The PDK used here is IHP SG13G2 with a modified .lib file: the timing, capacitance and power values were changed, while the .lef, .gds and wire RC files are unchanged. All results below are for the modified .lib, and differ from what the original PDK gives.

### config.mk
export PLATFORM = ihp-sg13g2
export DESIGN_NAME = uart_rx_sequencer_flat
export DESIGN_NICKNAME = d
export VERILOG_FILES = /design/src/rtl/uart_rx_if.sv /design/src/rtl/uart_rx_sequencer.sv /design/src/flat_wrapper.sv
export SDC_FILE = /design/constraint.sdc
export NUM_CORES = 1
export LEC_CHECK = 0
export ABC_AREA = 1
export BUFFER_PORTS_ARGS = -buffer_cell sg13g2_buf_2
export CAP_MARGIN = 15
export CORE_ASPECT_RATIO = 1.4
export CORE_MARGIN = 25
export CORE_UTILIZATION = 45
export CTS_BUF_LIST = sg13g2_buf_8 sg13g2_buf_16
export DETAILED_ROUTE_END_ITERATION = 8
export LIB_FILES = /design/modified/sg13g2_stdcell_typ_1p20V_25C.lib
export MAX_ROUTING_LAYER = Metal4
export PLACE_DENSITY = 0.77
export SYNTH_ARGS = -nofsm -noshare
export SYNTH_HDL_FRONTEND = slang
export SYNTH_SLANG_ARGS = --single-unit
### constraint.sdc
create_clock -name clk -period 0.9 [get_ports clk]
set_clock_uncertainty 0.15 [all_clocks]
set_input_delay 0.18 -clock clk [delete_from_list [all_inputs] [get_ports clk]]
set_output_delay 0.18 -clock clk [all_outputs]
set_load 0.01 [all_outputs]
### src/rtl/uart_rx_if.sv
// Host-side bundle of the UART receive sequencer: line inputs, acknowledge and frame outputs.
interface uart_rx_if #(
  parameter int DATA_BITS = 8
);
  logic                 sample_enable;
  logic                 rx_in;
  logic                 rx_ack;
  logic [DATA_BITS-1:0] rx_data;
  logic                 rx_valid;
  logic                 ferror;
  logic                 perror;
  logic                 overrun;
  logic                 busy;

  modport master (
    output sample_enable, rx_in, rx_ack,
    input  rx_data, rx_valid, ferror, perror, overrun, busy
  );

  modport slave (
    input  sample_enable, rx_in, rx_ack,
    output rx_data, rx_valid, ferror, perror, overrun, busy
  );
endinterface

### src/rtl/uart_rx_sequencer.sv
// UART receive frame sequencer: start detect, mid-bit sampling, stop/parity check, valid/ack handshake.
// Define RX_PARITY_EN to compile in one even-parity bit between the data bits and the stop bit.
module uart_rx_sequencer #(
  parameter int DATA_BITS  = 8,
  parameter int OVERSAMPLE = 16
) (
  input  logic     clk,
  input  logic     rst,
  uart_rx_if.slave bus
);
  localparam int TW = $clog2(OVERSAMPLE);
  localparam int BW = $clog2(DATA_BITS + 1);
  // START counts from 0 at the first low tick, so the bit centre lands on count OVERSAMPLE/2-2.
  localparam logic [TW-1:0] TICK_MID  = TW'(OVERSAMPLE / 2 - 2);
  localparam logic [TW-1:0] TICK_LAST = TW'(OVERSAMPLE - 1);
  localparam logic [BW-1:0] BIT_LAST  = BW'(DATA_BITS - 1);

`ifdef RX_PARITY_EN
  typedef enum logic [2:0] {S_IDLE, S_START, S_DATA, S_PARITY, S_STOP, S_BREAK} state_e;
`else
  typedef enum logic [2:0] {S_IDLE, S_START, S_DATA, S_STOP, S_BREAK} state_e;
`endif

  state_e               state_q;
  logic [1:0]           sync_q;
  logic                 rx_s;
  logic [TW-1:0]        tick_cnt_q;
  logic [BW-1:0]        bit_cnt_q;
  logic [DATA_BITS-1:0] shift_q;
  logic [DATA_BITS-1:0] rx_data_q;
  logic                 rx_valid_q;
  logic                 ferror_q;
  logic                 overrun_q;
  logic                 busy_q;
  logic                 tick_last;
`ifdef RX_PARITY_EN
  logic                 parity_q;
  logic                 perror_q;
`endif

  assign rx_s      = sync_q[1];
  assign tick_last = (tick_cnt_q == TICK_LAST);

  always_ff @(posedge clk or posedge rst) begin
    if (rst) begin
      // Synchronizer resets to the idle line level so release never looks like a start bit.
      sync_q     <= 2'b11;
      state_q    <= S_IDLE;
      tick_cnt_q <= '0;
      bit_cnt_q  <= '0;
      shift_q    <= '0;
      rx_data_q  <= '0;
      rx_valid_q <= 1'b0;
      ferror_q   <= 1'b0;
      overrun_q  <= 1'b0;
      busy_q     <= 1'b0;
`ifdef RX_PARITY_EN
      parity_q   <= 1'b0;
      perror_q   <= 1'b0;
`endif
    end else begin
      sync_q <= {sync_q[0], bus.rx_in};

      // NOTE: a completion further down reassigns rx_valid_q/overrun_q; with non-blocking
      // assignments the last one in the block wins, so a same-cycle ack yields the new frame.
      if (bus.rx_ack && rx_valid_q) begin
        rx_valid_q <= 1'b0;
        overrun_q  <= 1'b0;
      end

      if (bus.sample_enable) begin
        case (state_q)
          S_IDLE: begin
            if (!rx_s) begin
              state_q    <= S_START;
              tick_cnt_q <= '0;
              busy_q     <= 1'b1;
            end
          end

          S_START: begin
            if (tick_cnt_q == TICK_MID) begin
              tick_cnt_q <= '0;
              if (rx_s) begin
                state_q <= S_IDLE;
                busy_q  <= 1'b0;
              end else begin
                state_q   <= S_DATA;
                bit_cnt_q <= '0;
              end
            end else begin
              tick_cnt_q <= tick_cnt_q + 1'b1;
            end
          end

          S_DATA: begin
            tick_cnt_q <= tick_cnt_q + 1'b1;
            if (tick_last) begin
              shift_q   <= {rx_s, shift_q[DATA_BITS-1:1]};
              bit_cnt_q <= bit_cnt_q + 1'b1;
              if (bit_cnt_q == BIT_LAST) begin
`ifdef RX_PARITY_EN
                state_q <= S_PARITY;
`else
                state_q <= S_STOP;
`endif
              end
            end
          end

`ifdef RX_PARITY_EN
          S_PARITY: begin
            tick_cnt_q <= tick_cnt_q + 1'b1;
            if (tick_last) begin
              parity_q <= rx_s;
              state_q  <= S_STOP;
            end
          end
`endif

          S_STOP: begin
            tick_cnt_q <= tick_cnt_q + 1'b1;
            if (tick_last) begin
              rx_data_q  <= shift_q;
              rx_valid_q <= 1'b1;
              ferror_q   <= ~rx_s;
              overrun_q  <= rx_valid_q & ~bus.rx_ack;
`ifdef RX_PARITY_EN
              perror_q   <= (^shift_q) ^ parity_q;
`endif
              // A low stop bit parks in BREAK so a held-low line cannot start a new frame.
              state_q    <= rx_s ? S_IDLE : S_BREAK;
              busy_q     <= ~rx_s;
            end
          end

          S_BREAK: begin
            if (rx_s) begin
              state_q <= S_IDLE;
              busy_q  <= 1'b0;
            end
          end

          default: begin
            state_q    <= S_IDLE;
            tick_cnt_q <= '0;
            busy_q     <= 1'b0;
          end
        endcase
      end
    end
  end

  assign bus.rx_data  = rx_data_q;
  assign bus.rx_valid = rx_valid_q;
  assign bus.ferror   = ferror_q;
  assign bus.overrun  = overrun_q;
  assign bus.busy     = busy_q;
`ifdef RX_PARITY_EN
  assign bus.perror   = perror_q;
`else
  assign bus.perror   = 1'b0;
`endif
endmodule

### src/flat_wrapper.sv
// flat-port wrapper written by rule: the top's interface ports become plain ports
module uart_rx_sequencer_flat 
#(
  parameter int DATA_BITS  = 8,
  parameter int OVERSAMPLE = 16
)
  (clk, rst, bus_sample_enable, bus_rx_in, bus_rx_ack, bus_rx_data, bus_rx_valid, bus_ferror, bus_perror, bus_overrun, bus_busy);
  uart_rx_if #(.DATA_BITS(DATA_BITS)) bus_i ();
  input  logic clk;
  input  logic rst;
  input wire logic [$bits(bus_i.sample_enable)-1:0] bus_sample_enable;
  input wire logic [$bits(bus_i.rx_in)-1:0] bus_rx_in;
  input wire logic [$bits(bus_i.rx_ack)-1:0] bus_rx_ack;
  output wire logic [$bits(bus_i.rx_data)-1:0] bus_rx_data;
  output wire logic [$bits(bus_i.rx_valid)-1:0] bus_rx_valid;
  output wire logic [$bits(bus_i.ferror)-1:0] bus_ferror;
  output wire logic [$bits(bus_i.perror)-1:0] bus_perror;
  output wire logic [$bits(bus_i.overrun)-1:0] bus_overrun;
  output wire logic [$bits(bus_i.busy)-1:0] bus_busy;
  assign bus_i.sample_enable = bus_sample_enable;
  assign bus_i.rx_in = bus_rx_in;
  assign bus_i.rx_ack = bus_rx_ack;
  assign bus_rx_data = bus_i.rx_data;
  assign bus_rx_valid = bus_i.rx_valid;
  assign bus_ferror = bus_i.ferror;
  assign bus_perror = bus_i.perror;
  assign bus_overrun = bus_i.overrun;
  assign bus_busy = bus_i.busy;
  uart_rx_sequencer #(.DATA_BITS(DATA_BITS), .OVERSAMPLE(OVERSAMPLE)) u_core (.clk(clk), .rst(rst), .bus(bus_i));
endmodule
### ihp-sg13g2_excerpts/config.mk
# From ihp-sg13g2/config.mk (excerpt)
# A value set with ?= is a default, which the design's own settings replace.
export DONT_USE_CELLS += \
sg13g2_lgcp_1 \
sg13g2_sighold \
sg13g2_slgcp_1 \
sg13g2_dfrbp_2
export CORE_MARGIN ?= 17.5
export PLACE_DENSITY ?= 0.65
export MIN_ROUTING_LAYER    ?= Metal2
export MAX_ROUTING_LAYER    ?= Metal5
### ihp-sg13g2_excerpts/tech.lef
# From ihp-sg13g2/lef/sg13g2_tech.lef (excerpt)
LAYER Metal2
  TYPE ROUTING ;
  DIRECTION VERTICAL ;
  PITCH 0.48 ;
  WIDTH 0.20 ;
END Metal2
LAYER Metal3
  TYPE ROUTING ;
  DIRECTION HORIZONTAL ;
  PITCH 0.42 ;
  WIDTH 0.20 ;
END Metal3
LAYER Metal4
  TYPE ROUTING ;
  DIRECTION VERTICAL ;
  PITCH 0.48 ;
  WIDTH 0.20 ;
END Metal4
LAYER Metal5
  TYPE ROUTING ;
  DIRECTION HORIZONTAL ;
  PITCH 0.42 ;
  WIDTH 0.20 ;
END Metal5
# From ihp-sg13g2/lef/sg13g2_stdcell.lef (excerpt)
SITE CoreSite
  CLASS CORE ;
  SIZE 0.48 BY 3.78 ;
END CoreSite
### ihp-sg13g2_excerpts/setRC.tcl
# From ihp-sg13g2/setRC.tcl (excerpt)
# Resistance in kohm and capacitance in pF, per um of wire. Final timing uses extracted values instead.
set_layer_rc -layer Metal2 -resistance 2.53519E-03 -capacitance 1.69121E-04
set_layer_rc -layer Metal3 -resistance 1.54329E-03 -capacitance 1.82832E-04
set_layer_rc -layer Metal4 -resistance 6.31424E-04 -capacitance 1.66454E-04
set_layer_rc -layer Metal5 -resistance 6.84051E-04 -capacitance 8.57431E-05
set_wire_rc -signal -resistance 2.07259E-03 -capacitance 1.73072E-04
set_wire_rc -clock -resistance 2.48603E-03 -capacitance 1.44812E-04
### ihp-sg13g2_excerpts/modified/cells.lib
/* modified .lib (not the original values) */
/* An excerpt, not the whole library; the values are the modified ones that the flow read. It holds,
   for a selection of cell families, the type with the most total area after synthesis of run 1.
   Some cells of the worst setup path after synthesis of run 1 are included. Some of that path's
   arcs have their delay table, with only the index points near the path's slews and loads. Where
   several tables fit an arc's edges, the slowest sets its delay; tables that set no delay on this
   path are left out. The other tables are samples, cut to their first index points. Other cells,
   attributes and tables are omitted. */
/* /design/modified/sg13g2_stdcell_typ_1p20V_25C.lib (modified) */
library (sg13g2_stdcell_typ_1p20V_25C) {
  delay_model : table_lookup;
  capacitive_load_unit (1,pf);
  leakage_power_unit : "1pW";
  time_unit : "1ns";
  voltage_unit : "1V";
  input_threshold_pct_fall : 50;
  input_threshold_pct_rise : 50;
  nom_voltage : 1.2;
  output_threshold_pct_fall : 50;
  output_threshold_pct_rise : 50;
  slew_lower_threshold_pct_fall : 20;
  slew_lower_threshold_pct_rise : 20;
  slew_upper_threshold_pct_fall : 80;
  slew_upper_threshold_pct_rise : 80;
  power_lut_template (POWER_7x7ds1) {
    variable_1 : input_transition_time;
    variable_2 : total_output_net_capacitance;
  }
  lu_table_template (TIMING_DELAY_7x7ds1) {
    variable_1 : input_net_transition;
    variable_2 : total_output_net_capacitance;
  }
  power_lut_template (passive_POWER_7x1ds1) {
    variable_1 : input_transition_time;
  }
  cell (sg13g2_a21oi_1) {
    area : 9.072;
    cell_leakage_power : 73.2653;
    pin (Y) {
      direction : "output";
      function : "!((A1*A2)+B1)";
      timing () {
        related_pin : "A1";
        timing_sense : negative_unate;
        timing_type : combinational;
        cell_rise (TIMING_DELAY_7x7ds1) {
          index_1 ("0.0186, 0.0966, 0.174");
          index_2 ("0.001, 0.0234");
          values ( \
            "0.0300225, 0.11437", \
            "0.0464946, 0.135144", \
            "0.0555114, 0.152609" \
          );
        }
      }
      internal_power () {
        related_pin : "B1";
        rise_power (POWER_7x7ds1) {
          index_1 ("0.0186, 0.0966");
          index_2 ("0.001, 0.0234");
          values ( \
            "0.00262369, 0.00314717", \
            "0.00255414, 0.00285601" \
          );
        }
      }
    }
    pin (A1) {
      direction : "input";
      capacitance : 0.00313448;
      rise_capacitance : 0.00310536;
      fall_capacitance : 0.0031636;
    }
    pin (A2) {
      direction : "input";
      capacitance : 0.00317147;
      rise_capacitance : 0.00321965;
      fall_capacitance : 0.00312329;
    }
    pin (B1) {
      direction : "input";
      capacitance : 0.00299342;
      rise_capacitance : 0.00306675;
      fall_capacitance : 0.0029201;
    }
  }
  cell (sg13g2_and2_1) {
    area : 9.072;
    cell_leakage_power : 144.491;
    pin (X) {
      direction : "output";
      function : "(A*B)";
      timing () {
        related_pin : "A";
        timing_sense : positive_unate;
        timing_type : combinational;
        cell_rise (TIMING_DELAY_7x7ds1) {
          index_1 ("0.0186, 0.0966, 0.174");
          index_2 ("0.001, 0.0234");
          values ( \
            "0.0384525, 0.0783476", \
            "0.0571226, 0.0975821", \
            "0.0693744, 0.110313" \
          );
        }
      }
    }
    pin (A) {
      direction : "input";
      capacitance : 0.00287309;
      rise_capacitance : 0.00287514;
      fall_capacitance : 0.00287104;
    }
    pin (B) {
      direction : "input";
      capacitance : 0.00286582;
      rise_capacitance : 0.00292613;
      fall_capacitance : 0.0028055;
    }
  }
  cell (sg13g2_buf_8) {
    area : 23.5872;
    cell_leakage_power : 838.155;
    pin (X) {
      direction : "output";
      function : "A";
      timing () {
        related_pin : "A";
        timing_sense : positive_unate;
        timing_type : combinational;
        cell_rise (TIMING_DELAY_7x7ds1) {
          index_1 ("0.0966, 0.174");
          index_2 ("0.001, 0.1872");
          values ( \
            "0.0815003, 0.145895", \
            "0.1029, 0.169003" \
          );
        }
      }
    }
    pin (A) {
      direction : "input";
      capacitance : 0.00950802;
      rise_capacitance : 0.00966682;
      fall_capacitance : 0.00934922;
    }
  }
  cell (sg13g2_dfrbpq_1) {
    area : 48.9888;
    cell_leakage_power : 556.462;
    pin (Q) {
      direction : "output";
      function : "IQ";
      timing () {
        related_pin : "CLK";
        timing_sense : non_unate;
        timing_type : rising_edge;
        cell_rise (TIMING_DELAY_7x7ds1) {
          index_1 ("0.0186, 0.0966");
          index_2 ("0.001, 0.0234");
          values ( \
            "0.156312, 0.221556", \
            "0.193883, 0.259702" \
          );
        }
      }
    }
    pin (CLK) {
      direction : "input";
      capacitance : 0.00285277;
      rise_capacitance : 0.00305843;
      fall_capacitance : 0.00261283;
      internal_power () {
        rise_power (passive_POWER_7x1ds1) {
          index_1 ("0.0186, 0.0966, 0.174");
          values ( \
            "0.0185586, 0.0179096, 0.017954" \
          );
        }
      }
    }
    pin (D) {
      direction : "input";
      capacitance : 0.00146221;
      rise_capacitance : 0.00145182;
      fall_capacitance : 0.00147261;
    }
    pin (RESET_B) {
      direction : "input";
      capacitance : 0.00523926;
      rise_capacitance : 0.00524949;
      fall_capacitance : 0.00523073;
    }
    ff (IQ,IQN) {
      clear : "RESET_B'";
      clocked_on : "CLK";
      next_state : "D";
    }
  }
  cell (sg13g2_inv_1) {
    area : 5.4432;
    cell_leakage_power : 39.692;
    pin (Y) {
      direction : "output";
      function : "!(A)";
      timing () {
        related_pin : "A";
        timing_sense : negative_unate;
        timing_type : combinational;
        cell_rise (TIMING_DELAY_7x7ds1) {
          index_1 ("0.0186, 0.0966");
          index_2 ("0.001, 0.0234, 0.039");
          values ( \
            "0.0148066, 0.0611258, 0.0922586", \
            "0.02868, 0.0917129, 0.124086" \
          );
        }
      }
    }
    pin (A) {
      direction : "input";
      capacitance : 0.00326889;
      rise_capacitance : 0.00332789;
      fall_capacitance : 0.00320991;
    }
  }
  cell (sg13g2_mux2_1) {
    area : 18.144;
    cell_leakage_power : 231.559;
    pin (X) {
      direction : "output";
      function : "(!S*A0)+(S*A1)";
      timing () {
        related_pin : "A0";
        timing_sense : positive_unate;
        timing_type : combinational;
        cell_rise (TIMING_DELAY_7x7ds1) {
          index_1 ("0.0186, 0.0966");
          index_2 ("0.001, 0.0234, 0.039");
          values ( \
            "0.0513233, 0.0972002, 0.126037", \
            "0.0743939, 0.120487, 0.149386" \
          );
        }
      }
    }
    pin (A0) {
      direction : "input";
      capacitance : 0.00378155;
      rise_capacitance : 0.00383929;
      fall_capacitance : 0.00372379;
    }
    pin (A1) {
      direction : "input";
      capacitance : 0.00392307;
      rise_capacitance : 0.00398058;
      fall_capacitance : 0.00386556;
    }
    pin (S) {
      direction : "input";
      capacitance : 0.00686842;
      rise_capacitance : 0.00693136;
      fall_capacitance : 0.00680548;
    }
  }
  cell (sg13g2_nand2_1) {
    area : 7.2576;
    cell_leakage_power : 54.4346;
    pin (Y) {
      direction : "output";
      function : "!(A*B)";
    }
    pin (A) {
      direction : "input";
      capacitance : 0.00409802;
      rise_capacitance : 0.00415725;
      fall_capacitance : 0.00403879;
    }
    pin (B) {
      direction : "input";
      capacitance : 0.00422893;
      rise_capacitance : 0.00439636;
      fall_capacitance : 0.00406148;
    }
  }
  cell (sg13g2_nand2_2) {
    area : 10.8864;
    pin (Y) {
      direction : "output";
      function : "!(A*B)";
      timing () {
        related_pin : "A";
        timing_sense : negative_unate;
        timing_type : combinational;
        cell_fall (TIMING_DELAY_7x7ds1) {
          index_1 ("0.0186, 0.0966, 0.174");
          index_2 ("0.001, 0.0468");
          values ( \
            "0.021652, 0.10022", \
            "0.0379581, 0.13251", \
            "0.0471583, 0.160558" \
          );
        }
      }
    }
    pin (A) {
      direction : "input";
      capacitance : 0.0079401;
      rise_capacitance : 0.00807159;
      fall_capacitance : 0.00780862;
    }
    pin (B) {
      direction : "input";
      capacitance : 0.00811264;
      rise_capacitance : 0.00845228;
      fall_capacitance : 0.00777301;
    }
  }
  cell (sg13g2_nor2_1) {
    area : 7.2576;
    cell_leakage_power : 63.0219;
    pin (Y) {
      direction : "output";
      function : "!(A+B)";
      internal_power () {
        related_pin : "B";
        rise_power (POWER_7x7ds1) {
          index_1 ("0.0186, 0.0966");
          index_2 ("0.001, 0.0234, 0.039");
          values ( \
            "0.00276967, 0.00328771, 0.00329082", \
            "0.00266624, 0.00297364, 0.00301768" \
          );
        }
      }
    }
    pin (A) {
      direction : "input";
      capacitance : 0.003588;
      rise_capacitance : 0.00355437;
      fall_capacitance : 0.00362163;
    }
    pin (B) {
      direction : "input";
      capacitance : 0.00344449;
      rise_capacitance : 0.00353147;
      fall_capacitance : 0.0033575;
    }
  }
  cell (sg13g2_nor2_2) {
    area : 10.8864;
    pin (Y) {
      direction : "output";
      function : "!(A+B)";
      timing () {
        related_pin : "B";
        timing_sense : negative_unate;
        timing_type : combinational;
        cell_rise (TIMING_DELAY_7x7ds1) {
          index_1 ("0.0186, 0.0966");
          index_2 ("0.001, 0.0234, 0.039");
          values ( \
            "0.0192578, 0.0615767, 0.0898845", \
            "0.0319826, 0.08261, 0.111553" \
          );
        }
      }
    }
    pin (A) {
      direction : "input";
      capacitance : 0.00684792;
      rise_capacitance : 0.00679397;
      fall_capacitance : 0.00690187;
    }
    pin (B) {
      direction : "input";
      capacitance : 0.0066131;
      rise_capacitance : 0.00678632;
      fall_capacitance : 0.00643986;
    }
  }
  cell (sg13g2_o21ai_1) {
    area : 9.072;
    cell_leakage_power : 141.837;
    pin (Y) {
      direction : "output";
      function : "!((A1+A2)*B1)";
      timing () {
        related_pin : "B1";
        timing_sense : negative_unate;
        timing_type : combinational;
        when : "(!A1 * A2)";
        cell_rise (TIMING_DELAY_7x7ds1) {
          index_1 ("0.0186, 0.0966");
          index_2 ("0.001, 0.0234");
          values ( \
            "0.0146783, 0.0581633", \
            "0.0279955, 0.0824634" \
          );
        }
      }
    }
    pin (A1) {
      direction : "input";
      capacitance : 0.00350641;
      rise_capacitance : 0.00360275;
      fall_capacitance : 0.00341008;
    }
    pin (A2) {
      direction : "input";
      capacitance : 0.00347422;
      rise_capacitance : 0.00366864;
      fall_capacitance : 0.00327981;
    }
    pin (B1) {
      direction : "input";
      capacitance : 0.00333802;
      rise_capacitance : 0.0034316;
      fall_capacitance : 0.00324443;
    }
  }
  cell (sg13g2_tielo) {
    area : 7.2576;
    cell_leakage_power : 38.1797;
    pin (L_LO) {
      direction : "output";
      function : "0";
    }
  }
}
(results with the modified .lib)
-- Use of the excerpt's cells after synthesis of run 1
- cells by type (cell ; count ; area (sq um)):
    dfrbpq_1 ; 33 ; 1616.6
    a21oi_1 ; 24 ; 217.7
    nor2_1 ; 25 ; 181.4
    o21ai_1 ; 18 ; 163.3
    inv_1 ; 28 ; 152.4
    nand2_1 ; 16 ; 116.1
    nand2_2 ; 4 ; 43.5
    nor2_2 ; 3 ; 32.7
    buf_8 ; 1 ; 23.6
    mux2_1 ; 1 ; 18.1
    and2_1 ; 1 ; 9.1
    tielo ; 1 ; 7.3
    other types (11) ; 25 ; 261.2
    all cells ; 180 ; 2843.1

-- Cell delays on the worst setup path before layout of run 1
No wires, ideal clock.
- path kind: reg2reg
- launch clock arrival: 0.0000 ns
- arc by arc (cell ; pins ; edges ; input transition (ns) ; load capacitance (pF) ; cell delay (ns)):
    dfrbpq_1 ; CLK to Q ; rise to rise ; 0.0000 ; 0.0205 ; 0.2039
    nand2_2 ; A to Y ; rise to fall ; 0.0918 ; 0.0134 ; 0.0622
    nor3_2 ; C to Y ; fall to rise ; 0.0492 ; 0.0247 ; 0.1016
    nand2_2 ; A to Y ; rise to fall ; 0.1178 ; 0.0129 ; 0.0663
    nor2_2 ; B to Y ; fall to rise ; 0.0515 ; 0.0375 ; 0.0963
    buf_8 ; A to X ; rise to rise ; 0.1063 ; 0.0450 ; 0.0995
    nand2_2 ; A to Y ; rise to fall ; 0.0341 ; 0.0032 ; 0.0289
    o21ai_1 ; B1 to Y ; fall to rise ; 0.0207 ; 0.0014 ; 0.0159
- arrival time: 0.6747 ns
- data required time: 0.6312 ns
- path slack: -0.0435 ns

(results with the modified .lib)
==> flow_metrics.env, run 1 <==
export IMPL_crit_cells=8
export IMPL_crit_end="u_core.state_q[0]$_DFFE_PP0P_"
export IMPL_dieArea_mm2=0.0169
export IMPL_path_max_fanout=5
export IMPL_violations="negative setup slack"
export IMPL_setup_viol=19
export IMPL_max_stage_delay_ps=190
export IMPL_p_total_mw=8.22
export IMPL_synth_top_area_frac=0.569
export IMPL_io_buffers=16
export IMPL_r2r_slack_ps=-50
export IMPL_wirelength_um=5110
export IMPL_clk_latency_ps=150
export IMPL_die_y_um=144
export IMPL_worstMarginPinSlew_ps=153
export IMPL_numCtsBuffers=9
export IMPL_die_w_um=117
export IMPL_vias=1376
export IMPL_irDropWorstVdd_v=0.0149
export IMPL_maxSlewViolCount=0
export IMPL_crit_buf_inv=1
export IMPL_r2r_cells=8
export IMPL_clock_sinks=33
export IMPL_dp_hpwl_um=3570
export IMPL_grtUsageTotal=0.0571
export IMPL_drive_gt1_frac=0.373
export IMPL_cap_violations=0
export IMPL_tapCellCount=0
export IMPL_vias_per_cell=5.46
export IMPL_critPathLaunchType="flop"
export IMPL_endpoint_kind="flop"
export IMPL_rsz0062_at_grt="yes"
export IMPL_path_delay_family="simple AND/OR/NAND/NOR gates"
export IMPL_grt_pass1_vias=1357
export IMPL_syn2layout_area_growth_pct=32.8
export IMPL_p_leak_nw=129
export IMPL_cts_buffer_depth=2
export IMPL_power_density_mw_per_mm2=2180
export IMPL_cts_tree="built"
export IMPL_yosysSeqAreaShare=0.569
export IMPL_gp_congestion=0.564
export IMPL_crit_slowest_cell="dfrbpq_2"
export IMPL_critical_path_class="reg2reg"
export IMPL_r2r_end="u_core.state_q[0]$_DFFE_PP0P_"
export IMPL_max_slew_margin=0.939
export IMPL_r2r_start="u_core.tick_cnt_q[2]$_DFFE_PP0P_"
export IMPL_hold_class="reg2reg"
export IMPL_cp_startpoint="u_core.tick_cnt_q[2]$_DFFE_PP0P_"
export IMPL_root_buffer="buf_8"
export IMPL_cts_htree_levels=3
export IMPL_drt_initial_drc_count=107
export IMPL_synth_top_cell_by_area="dfrbpq_1"
export IMPL_grt_pass1_wl_um=7860
export IMPL_antenna_cells=0
export IMPL_dr_pass1_iters=4
export IMPL_cp_data_arrival_time_ps=830
export IMPL_fin_nets=252
export IMPL_crit_chain="nand2_2 > buf_2 > nor2_2 > o21ai_1 > nor3_2 > nand2_1 > nor2b_1 > nor2_1"
export IMPL_fin_ws_ps=-45.3
export IMPL_syn_nets=185
export IMPL_ant_nets=0
export IMPL_layout_commonest_cell="inv_1"
export IMPL_multi_input_area_mm2=0.00113
export IMPL_synthCells=180
export IMPL_grt_max_degree=9
export IMPL_path_clk_slew_ps=20
export IMPL_antenna_found_initial=0
export IMPL_ios=18
export IMPL_fin_crit_ps=945
export IMPL_synth_cell_types=23
export IMPL_fmaxAchievable_ghz=1.06
export IMPL_coreArea_mm2=0.00605
export IMPL_netlist_top_cells_area="dfrbpq_1 (57%), a21oi_1 (7.7%), nor2_1 (6.4%)"
export IMPL_core_rowCount=24
export IMPL_drv_fanout=0
export IMPL_synth_seq_cells=33
export IMPL_status="finished, violations left"
export IMPL_overflow=0
export IMPL_post_drt_wl_per_cell_um=20.3
export IMPL_drc=0
export IMPL_yosys_warnings=1
export IMPL_fill_cells=319
export IMPL_initial_core_util=0.470
export IMPL_regArea_mm2=0.00163
export IMPL_finalCritPeriodShare=1.05
export IMPL_mostFrequentLayoutCells="inv_1 (28), buf_1 (27), buf_2 (26), dfrbpq_1 (26), o21ai_1 (18)"
export IMPL_avgSynthCellArea_um2=15.8
export IMPL_hold_viol=0
export IMPL_preCtsSetupSlack_ps=-44.3
export IMPL_netlist_area_mm2=0.00284
export IMPL_cp_required_ps=780
[sequential cells by signal, indices dropped and copies added (netlist names)]
register             flops
u_core.sync_q            2
u_core.bit_cnt_q         4
u_core.tick_cnt_q        4
u_core.bus.rx_valid      1
u_core.bus.rx_data       8
u_core.bus.overrun       1
u_core.state_q           3
u_core.shift_q           8
u_core.bus.ferror        1
u_core.bus.busy          1
[area by class of cell]
class | instances | share of cell area
multi-input cells | 113 | 0.298
clock inverters | 7 | 0.0101
clock buffers | 9 | 0.0562
repair buffers | 60 | 0.156
tie cells | 1 | 0.00192
flip-flops and latches | 33 | 0.432
inverters | 29 | 0.0457
[worst reg2reg max path: cells and delay by family, from the launching register on]
| kind | cells | stage delay (ps) |
|---|---|---|
| compound gates | 1 | 70 |
| simple gates | 6 | 340 |
| flops | 1 | 190 |
| buf+inv | 1 | 70 |
[through the flow]
step	util	setup TNS (ps)	cell area (um^2)	hold WS, ps	std cells
2_1_floorplan	-	-228	2860	33.7	180
3_3_place_gp	0.531	-328	3210	36.8	227
3_5_place_dp	0.531	-515	3210	39.8	227
4_1_cts	0.584	-304	3530	44.5	246
5_1_grt	0.624	-1410	3780	51.4	252
6_report	0.624	-321	3780	44.9	252
[synth_stat cells, drive strengths merged]
library cell,instances
dfrbpq,33
inv,29
nor2,28
a21oi,24
nand2,20
o21ai,18
nor3,8
nor2b,7
buf,4
a21o,2
a22oi,2
and2,1
mux2,1
nand2b,1
nand3,1
tielo,1
[logic make-up after synthesis]
family | after synthesis | synth area share
AND/OR/NAND/NOR | 66 | 0.197
flip-flops | 33 | 0.569
multiplexers | 1 | 0.00638
AO/OA/AOI/OAI | 46 | 0.151
other | 1 | 0.00255
buffers and inverters | 33 | 0.0753
[worst min path at each step]
| stage | startpoint | endpoint | slack [ps] | cells past startpoint |
|---|---|---|---|---|
| after floorplan | u_core.sync_q[0]$_DFF_PP1_ | u_core.sync_q[1]$_DFF_PP1_ | 30 | 0 |
| after global placement | u_core.sync_q[0]$_DFF_PP1_ | u_core.sync_q[1]$_DFF_PP1_ | 40 | 0 |
| after detailed placement | u_core.sync_q[0]$_DFF_PP1_ | u_core.sync_q[1]$_DFF_PP1_ | 40 | 0 |
| after CTS | bus_rx_ack | u_core.bus.overrun$_DFF_PP0_ | 40 | 4 |
| after global routing | u_core.sync_q[0]$_DFF_PP1_ | u_core.sync_q[1]$_DFF_PP1_ | 50 | 0 |
| final | u_core.sync_q[0]$_DFF_PP1_ | u_core.sync_q[1]$_DFF_PP1_ | 40 | 0 |
[routing by layer]
layer | track usage | wire length [um] | vias to the layer above
Metal1 | - | - | 743
Metal2 | 0.112 | 3080 | 607
Metal5 | - | 0 | -
Metal4 | 0 | 151 | 0
Metal3 | 0.0589 | 1880 | 26
[where the power goes]
group	total (mW)	switching, mW	internal [mW]
Clock	1.75	0.444	1.31
Combinational	1.83	0.887	0.944
Sequential	4.64	0.231	4.41
Total	8.22	1.56	6.66
[timing repair]
action                                  4_1_cts  5_1_grt
endpoints found under the setup margin       23       31
hold endpoints to repair                      1        0
pin swaps                                     4       11
hold buffers                                  1        0
setup buffers                                 2        6
resized for setup                             9       42
No activity file was read; power rests on OpenSTA's default activity.
==> inputs of run 2 (changes only) <==
- PLACE_DENSITY: 0.77 -> 0.68
- SLEW_MARGIN: default -> 20
(results with the modified .lib)
==> flow_metrics.env, run 2 (synthesis results as in run 1) <==
export IMPL_path_clk_slew_ps=20
export IMPL_clock_sinks=33
export IMPL_clk_latency_ps=150
export IMPL_cts_htree_levels=3
export IMPL_dieArea_mm2=0.0169
export IMPL_tns_ps=-250
export IMPL_max_slew_margin=0.915
export IMPL_dr_pass1_iters=5
export IMPL_io_buffers=16
export IMPL_vias_per_cell=5.65
export IMPL_r2r_slack_ps=-50
export IMPL_die_y_um=144
export IMPL_tapCellCount=0
export IMPL_cts_buffer_depth=2
export IMPL_drv_fanout=0
export IMPL_critPathLaunchType="flop"
export IMPL_rsz0062_at_grt="yes"
export IMPL_mostFrequentLayoutCells="inv_1 (33), buf_1 (30), dfrbpq_1 (26), buf_2 (22), o21ai_1 (18)"
export IMPL_irDropWorstVdd_v=0.0321
export IMPL_ant_nets=0
export IMPL_layout_commonest_cell="inv_1"
export IMPL_fin_crit_ps=946
export IMPL_maxSlewViolCount=0
export IMPL_status="finished, violations left"
export IMPL_cts_tree="built"
export IMPL_p_total_mw=8.26
export IMPL_cp_required_ps=790
export IMPL_cp_data_arrival_time_ps=830
export IMPL_r2r_start="u_core.state_q[1]$_DFFE_PP0P_"
export IMPL_initial_core_util=0.470
export IMPL_grt_pass1_wl_um=8750
export IMPL_grt_pass1_vias=1410
export IMPL_dp_cells=232
export IMPL_antenna_found_initial=0
export IMPL_root_buffer="buf_8"
export IMPL_fmaxAchievable_ghz=1.06
export IMPL_vias=1440
export IMPL_whs_path_depth=0
export IMPL_ios=18
export IMPL_p_leak_nw=130
export IMPL_hold_class="reg2reg"
export IMPL_grtUsageTotal=0.0654
export IMPL_wirelength_um=5700
export IMPL_cap_violations=0
export IMPL_fin_ws_ps=-46.1
export IMPL_numCtsBuffers=9
export IMPL_r2r_cells=8
export IMPL_path_max_fanout=5
export IMPL_core_rowCount=24
export IMPL_hold_viol=0
export IMPL_post_drt_wl_per_cell_um=22.3
export IMPL_antenna_cells=0
export IMPL_utilization=0.638
export IMPL_finalCritPeriodShare=1.05
export IMPL_worstMarginPinSlew_ps=212
export IMPL_die_w_um=117
export IMPL_critical_path_class="reg2reg"
export IMPL_violations="negative setup slack"
export IMPL_final_cell_count_no_fill=255
export IMPL_endpoint_kind="flop"
export IMPL_dp_hpwl_um=3940
export IMPL_holdPathEnd="u_core.sync_q[1]$_DFF_PP1_"
export IMPL_drt_initial_drc_count=86
export IMPL_hp_start="u_core.sync_q[0]$_DFF_PP1_"
export IMPL_drc=0
export IMPL_r2r_end="u_core.state_q[0]$_DFFE_PP0P_"
export IMPL_drive_gt1_frac=0.361
export IMPL_gp_congestion=0.579
export IMPL_cp_startpoint="u_core.state_q[1]$_DFFE_PP0P_"
export IMPL_syn2layout_area_growth_pct=35.9
export IMPL_fin_nets=255
export IMPL_grt_max_degree=9
export IMPL_overflow=0
export IMPL_power_density_mw_per_mm2=2140
export IMPL_coreArea_mm2=0.00605
export IMPL_setup_viol=15
## run 2: metal layers
| metal | GRT usage | routed length, um | vias up |
|---|---|---|---|
| Metal1 | - | - | 752 |
| Metal2 | 0.136 | 3350 | 647 |
| Metal3 | 0.0610 | 2020 | 41 |
| Metal4 | 0 | 325 | 0 |
| Metal5 | - | 0 | - |
## run 2: worst max path at each step
stage | to | slack (ps) | cells past startpoint
3_5_place_dp | u_core.bus.busy$_DFFE_PP0P_ | -40 | 8
5_1_grt | u_core.state_q[0]$_DFFE_PP0P_ | -90 | 8
2_1_floorplan | u_core.shift_q[1]$_DFFE_PP0P_ | -40 | 7
3_3_place_gp | u_core.bus.busy$_DFFE_PP0P_ | -20 | 8
6_report | u_core.state_q[0]$_DFFE_PP0P_ | -50 | 8
4_1_cts | u_core.state_q[0]$_DFFE_PP0P_ | -20 | 8
## run 2: worst max-delay path, cell delays in order (launching register included)
cell      delay (ps)
dfrbpq_2         210
inv_1             50
buf_1             70
a21oi_1           50
nor2_1            50
nor3_2           110
nand2_1           80
nor2b_1           40
nor2_1            20
## run 2: layout make-up
type                            instances  area, um^2
Fill cell                             308        2190
Sequential cell                        33        1630
Multi-Input combinational cell        113        1140
Timing Repair Buffer                   63         673
Clock buffer                            9         212
Inverter                               29         163
Clock inverter                          7        38.1
Tie cell                                1        7.26
## run 2: what timing repair did
action                                  in CTS  in global routing
pin swaps                                    8                  3
setup buffers                                4                  3
hold endpoints to repair                     1                  0
hold buffers                                 1                  0
endpoints found under the setup margin      25                 31
resized for setup                           22                 25
## run 2: power breakdown
part / switching (mW) / internal [mW]
registers: 0.219 / 4.41
logic: 0.897 / 0.970
clock network: 0.454 / 1.31
## run 2: metrics by stage
stage | hold WS [ps] | worst slack [ps] | instance area (um^2)
floorplan | 33.7 | -39.0 | 2860
global placement | 35.6 | -15.9 | 3320
detailed placement | 50.6 | -43.4 | 3330
CTS | 51.0 | -23.0 | 3730
global route | 57.3 | -85.6 | 3860
finish | 54.1 | -46.1 | 3860
==> inputs of run 3 (changes only) <==
- PLACE_DENSITY: 0.68 -> default
- PLACE_DENSITY_LB_ADDON: default -> 0.12
(results with the modified .lib)
==> flow_metrics.env, run 3 (synthesis results as in run 1) <==
export IMPL_cts_htree_levels=3
export IMPL_die_y_um=144
export IMPL_path_clk_slew_ps=20
export IMPL_numCtsBuffers=9
export IMPL_holdWs_ps=41.2
export IMPL_ios=18
export IMPL_fmaxAchievable_ghz=1.07
export IMPL_tapCellCount=0
export IMPL_crit_chain="nand2_2 > nor3_2 > buf_2 > nor2_1 > nor3_2 > nand2_1 > nor2b_1 > nor2_1"
export IMPL_metal2_usage=0.135
export IMPL_fill_cells=308
export IMPL_drc=0
export IMPL_r2r_slack_ps=-40
export IMPL_design_area_mm2=0.00382
export IMPL_initial_core_util=0.470
export IMPL_fin_ws_ps=-36.9
export IMPL_status="finished, violations left"
export IMPL_hp_start="u_core.sync_q[0]$_DFF_PP1_"
export IMPL_vias=1379
export IMPL_fin_crit_ps=937
export IMPL_max_slew_margin=0.940
export IMPL_busiest_layer="Metal2"
export IMPL_hold_class="reg2reg"
export IMPL_core_rowCount=24
export IMPL_antenna_cells=0
export IMPL_clock_sinks=33
export IMPL_max_stage_delay_ps=190
export IMPL_whs_path_depth=0
export IMPL_r2r_cells=8
export IMPL_drv_fanout=0
export IMPL_sw_frac_of_total=0.190
export IMPL_grt_pass1_vias=1360
export IMPL_finalCritPeriodShare=1.04
export IMPL_grtUsageTotal=0.0647
export IMPL_irDropWorstVdd_v=0.0112
export IMPL_critPathLaunchType="flop"
export IMPL_cp_data_arrival_time_ps=820
export IMPL_power_density_mw_per_mm2=2170
export IMPL_rsz0062_at_grt="yes"
export IMPL_coreArea_mm2=0.00605
export IMPL_path_max_fanout=5
export IMPL_r2r_end="u_core.state_q[0]$_DFFE_PP0P_"
export IMPL_placed_area_mm2=0.00327
export IMPL_crit_slowest_cell="dfrbpq_2"
export IMPL_vias_per_cell=5.37
export IMPL_seq_power_share=0.560
export IMPL_dr_pass1_iters=4
export IMPL_r2r_start="u_core.tick_cnt_q[1]$_DFFE_PP0P_"
export IMPL_antenna_found_initial=0
export IMPL_clockPowerShare=0.213
export IMPL_fin_nets=257
export IMPL_mostFrequentLayoutCells="buf_1 (32), inv_1 (28), buf_2 (27), dfrbpq_1 (26), o21ai_1 (18)"
export IMPL_syn2layout_area_growth_pct=34.4
export IMPL_overflow=0
export IMPL_violations="negative setup slack"
export IMPL_dp_hpwl_um=4010
export IMPL_layout_commonest_cell="buf_1"
export IMPL_grtUsagemetal4=0
export IMPL_holdPathEnd="u_core.sync_q[1]$_DFF_PP1_"
export IMPL_root_buffer="buf_8"
export IMPL_internal_power_mw=6.72
export IMPL_wirelength_um=5470
export IMPL_ant_nets=0
export IMPL_endpoint_kind="flop"
export IMPL_drive_gt1_frac=0.385
export IMPL_dieArea_mm2=0.0169
export IMPL_cts_buffer_depth=2
export IMPL_die_w_um=117
export IMPL_io_buffers=16
export IMPL_grt_max_degree=9
export IMPL_setup_viol=10
export IMPL_cts_tree="built"
export IMPL_cap_violations=0
export IMPL_combinationalPowerShare=0.227
export IMPL_gp_congestion=0.569
export IMPL_hold_viol=0
export IMPL_post_drt_wl_per_cell_um=21.3
export IMPL_drt_initial_drc_count=66
export IMPL_clk_latency_ps=150
export IMPL_critical_path_class="reg2reg"
export IMPL_use_metal3=0.0604
export IMPL_worstMarginPinSlew_ps=151
export IMPL_switchingPower_mw=1.58
export IMPL_maxSlewViolCount=0
export IMPL_cp_required_ps=790
export IMPL_p_leak_nw=130
export IMPL_grt_pass1_wl_um=8680
==> run 3: layout make-up <==
class,count,area [um^2],share of cell area
clock inverter,7,38.1,0.00997
timing repair buffer,65,611,0.160
sequential,33,1630,0.426
tie,1,7.26,0.00190
inverter,29,172,0.0451
clock buffer,9,212,0.0556
multi-input combinational,113,1150,0.301
==> run 3: power groups by stage <==
| stage | registers (mW) | logic [mW] | clock network [mW] |
|---|---|---|---|
| after global placement | 4.59 | 1.57 | 0 |
| after global routing | 4.69 | 2.08 | 1.84 |
| after floorplan | 4.62 | 0.845 | 0 |
| after CTS | 4.62 | 1.75 | 1.77 |
| final | 4.64 | 1.89 | 1.77 |
| after detailed placement | 4.61 | 1.60 | 0 |
==> run 3: repair_timing <==
| action | CTS | global route |
|---|---|---|
| setup buffers | 7 | 5 |
| endpoints found under the hold margin | 1 | 0 |
| endpoints found under the setup margin | 26 | 29 |
| pin swaps | 12 | 6 |
| hold buffers | 1 | 0 |
| resized for setup | 21 | 31 |
==> run 3: per-stage QoR <==
stage	TNS, ps	total power [mW]	std cells	setup slack [ps]	utilization
2_1_floorplan	-228	5.46	180	-39.0	-
3_3_place_gp	-237	6.15	229	-27.1	0.540
3_5_place_dp	-582	6.21	229	-47.2	0.540
4_1_cts	-50.3	8.15	252	-15.3	0.603
5_1_grt	-1180	8.61	257	-71.4	0.631
6_report	-162	8.30	257	-36.9	0.631
==> run 3: worst max path at each step <==
stage	startpoint	end	cells past startpoint
5_1_grt	u_core.tick_cnt_q[1]$_DFFE_PP0P_	u_core.state_q[0]$_DFFE_PP0P_	8
3_5_place_dp	u_core.state_q[0]$_DFFE_PP0P_	u_core.bit_cnt_q[2]$_DFFE_PP0P_	6
2_1_floorplan	u_core.tick_cnt_q[1]$_DFFE_PP0P_	u_core.shift_q[1]$_DFFE_PP0P_	7
3_3_place_gp	u_core.state_q[1]$_DFFE_PP0P_	u_core.shift_q[3]$_DFFE_PP0P_	7
4_1_cts	u_core.tick_cnt_q[1]$_DFFE_PP0P_	u_core.bit_cnt_q[2]$_DFFE_PP0P_	7
6_report	u_core.tick_cnt_q[1]$_DFFE_PP0P_	u_core.state_q[0]$_DFFE_PP0P_	8
==> run 3: layer usage <==
layer	share of wire	wire [um]
Metal2	0.63	3420
Metal3	0.35	1930
Metal4	0.021	117
Metal5	0	0
==> run 3: critical path, delay by kind of cell (launching register included) <==
family	cells	cell delay (ps)
AND/OR/NAND/NOR	7	380
buffers and inverters	1	100
flip-flops	1	190
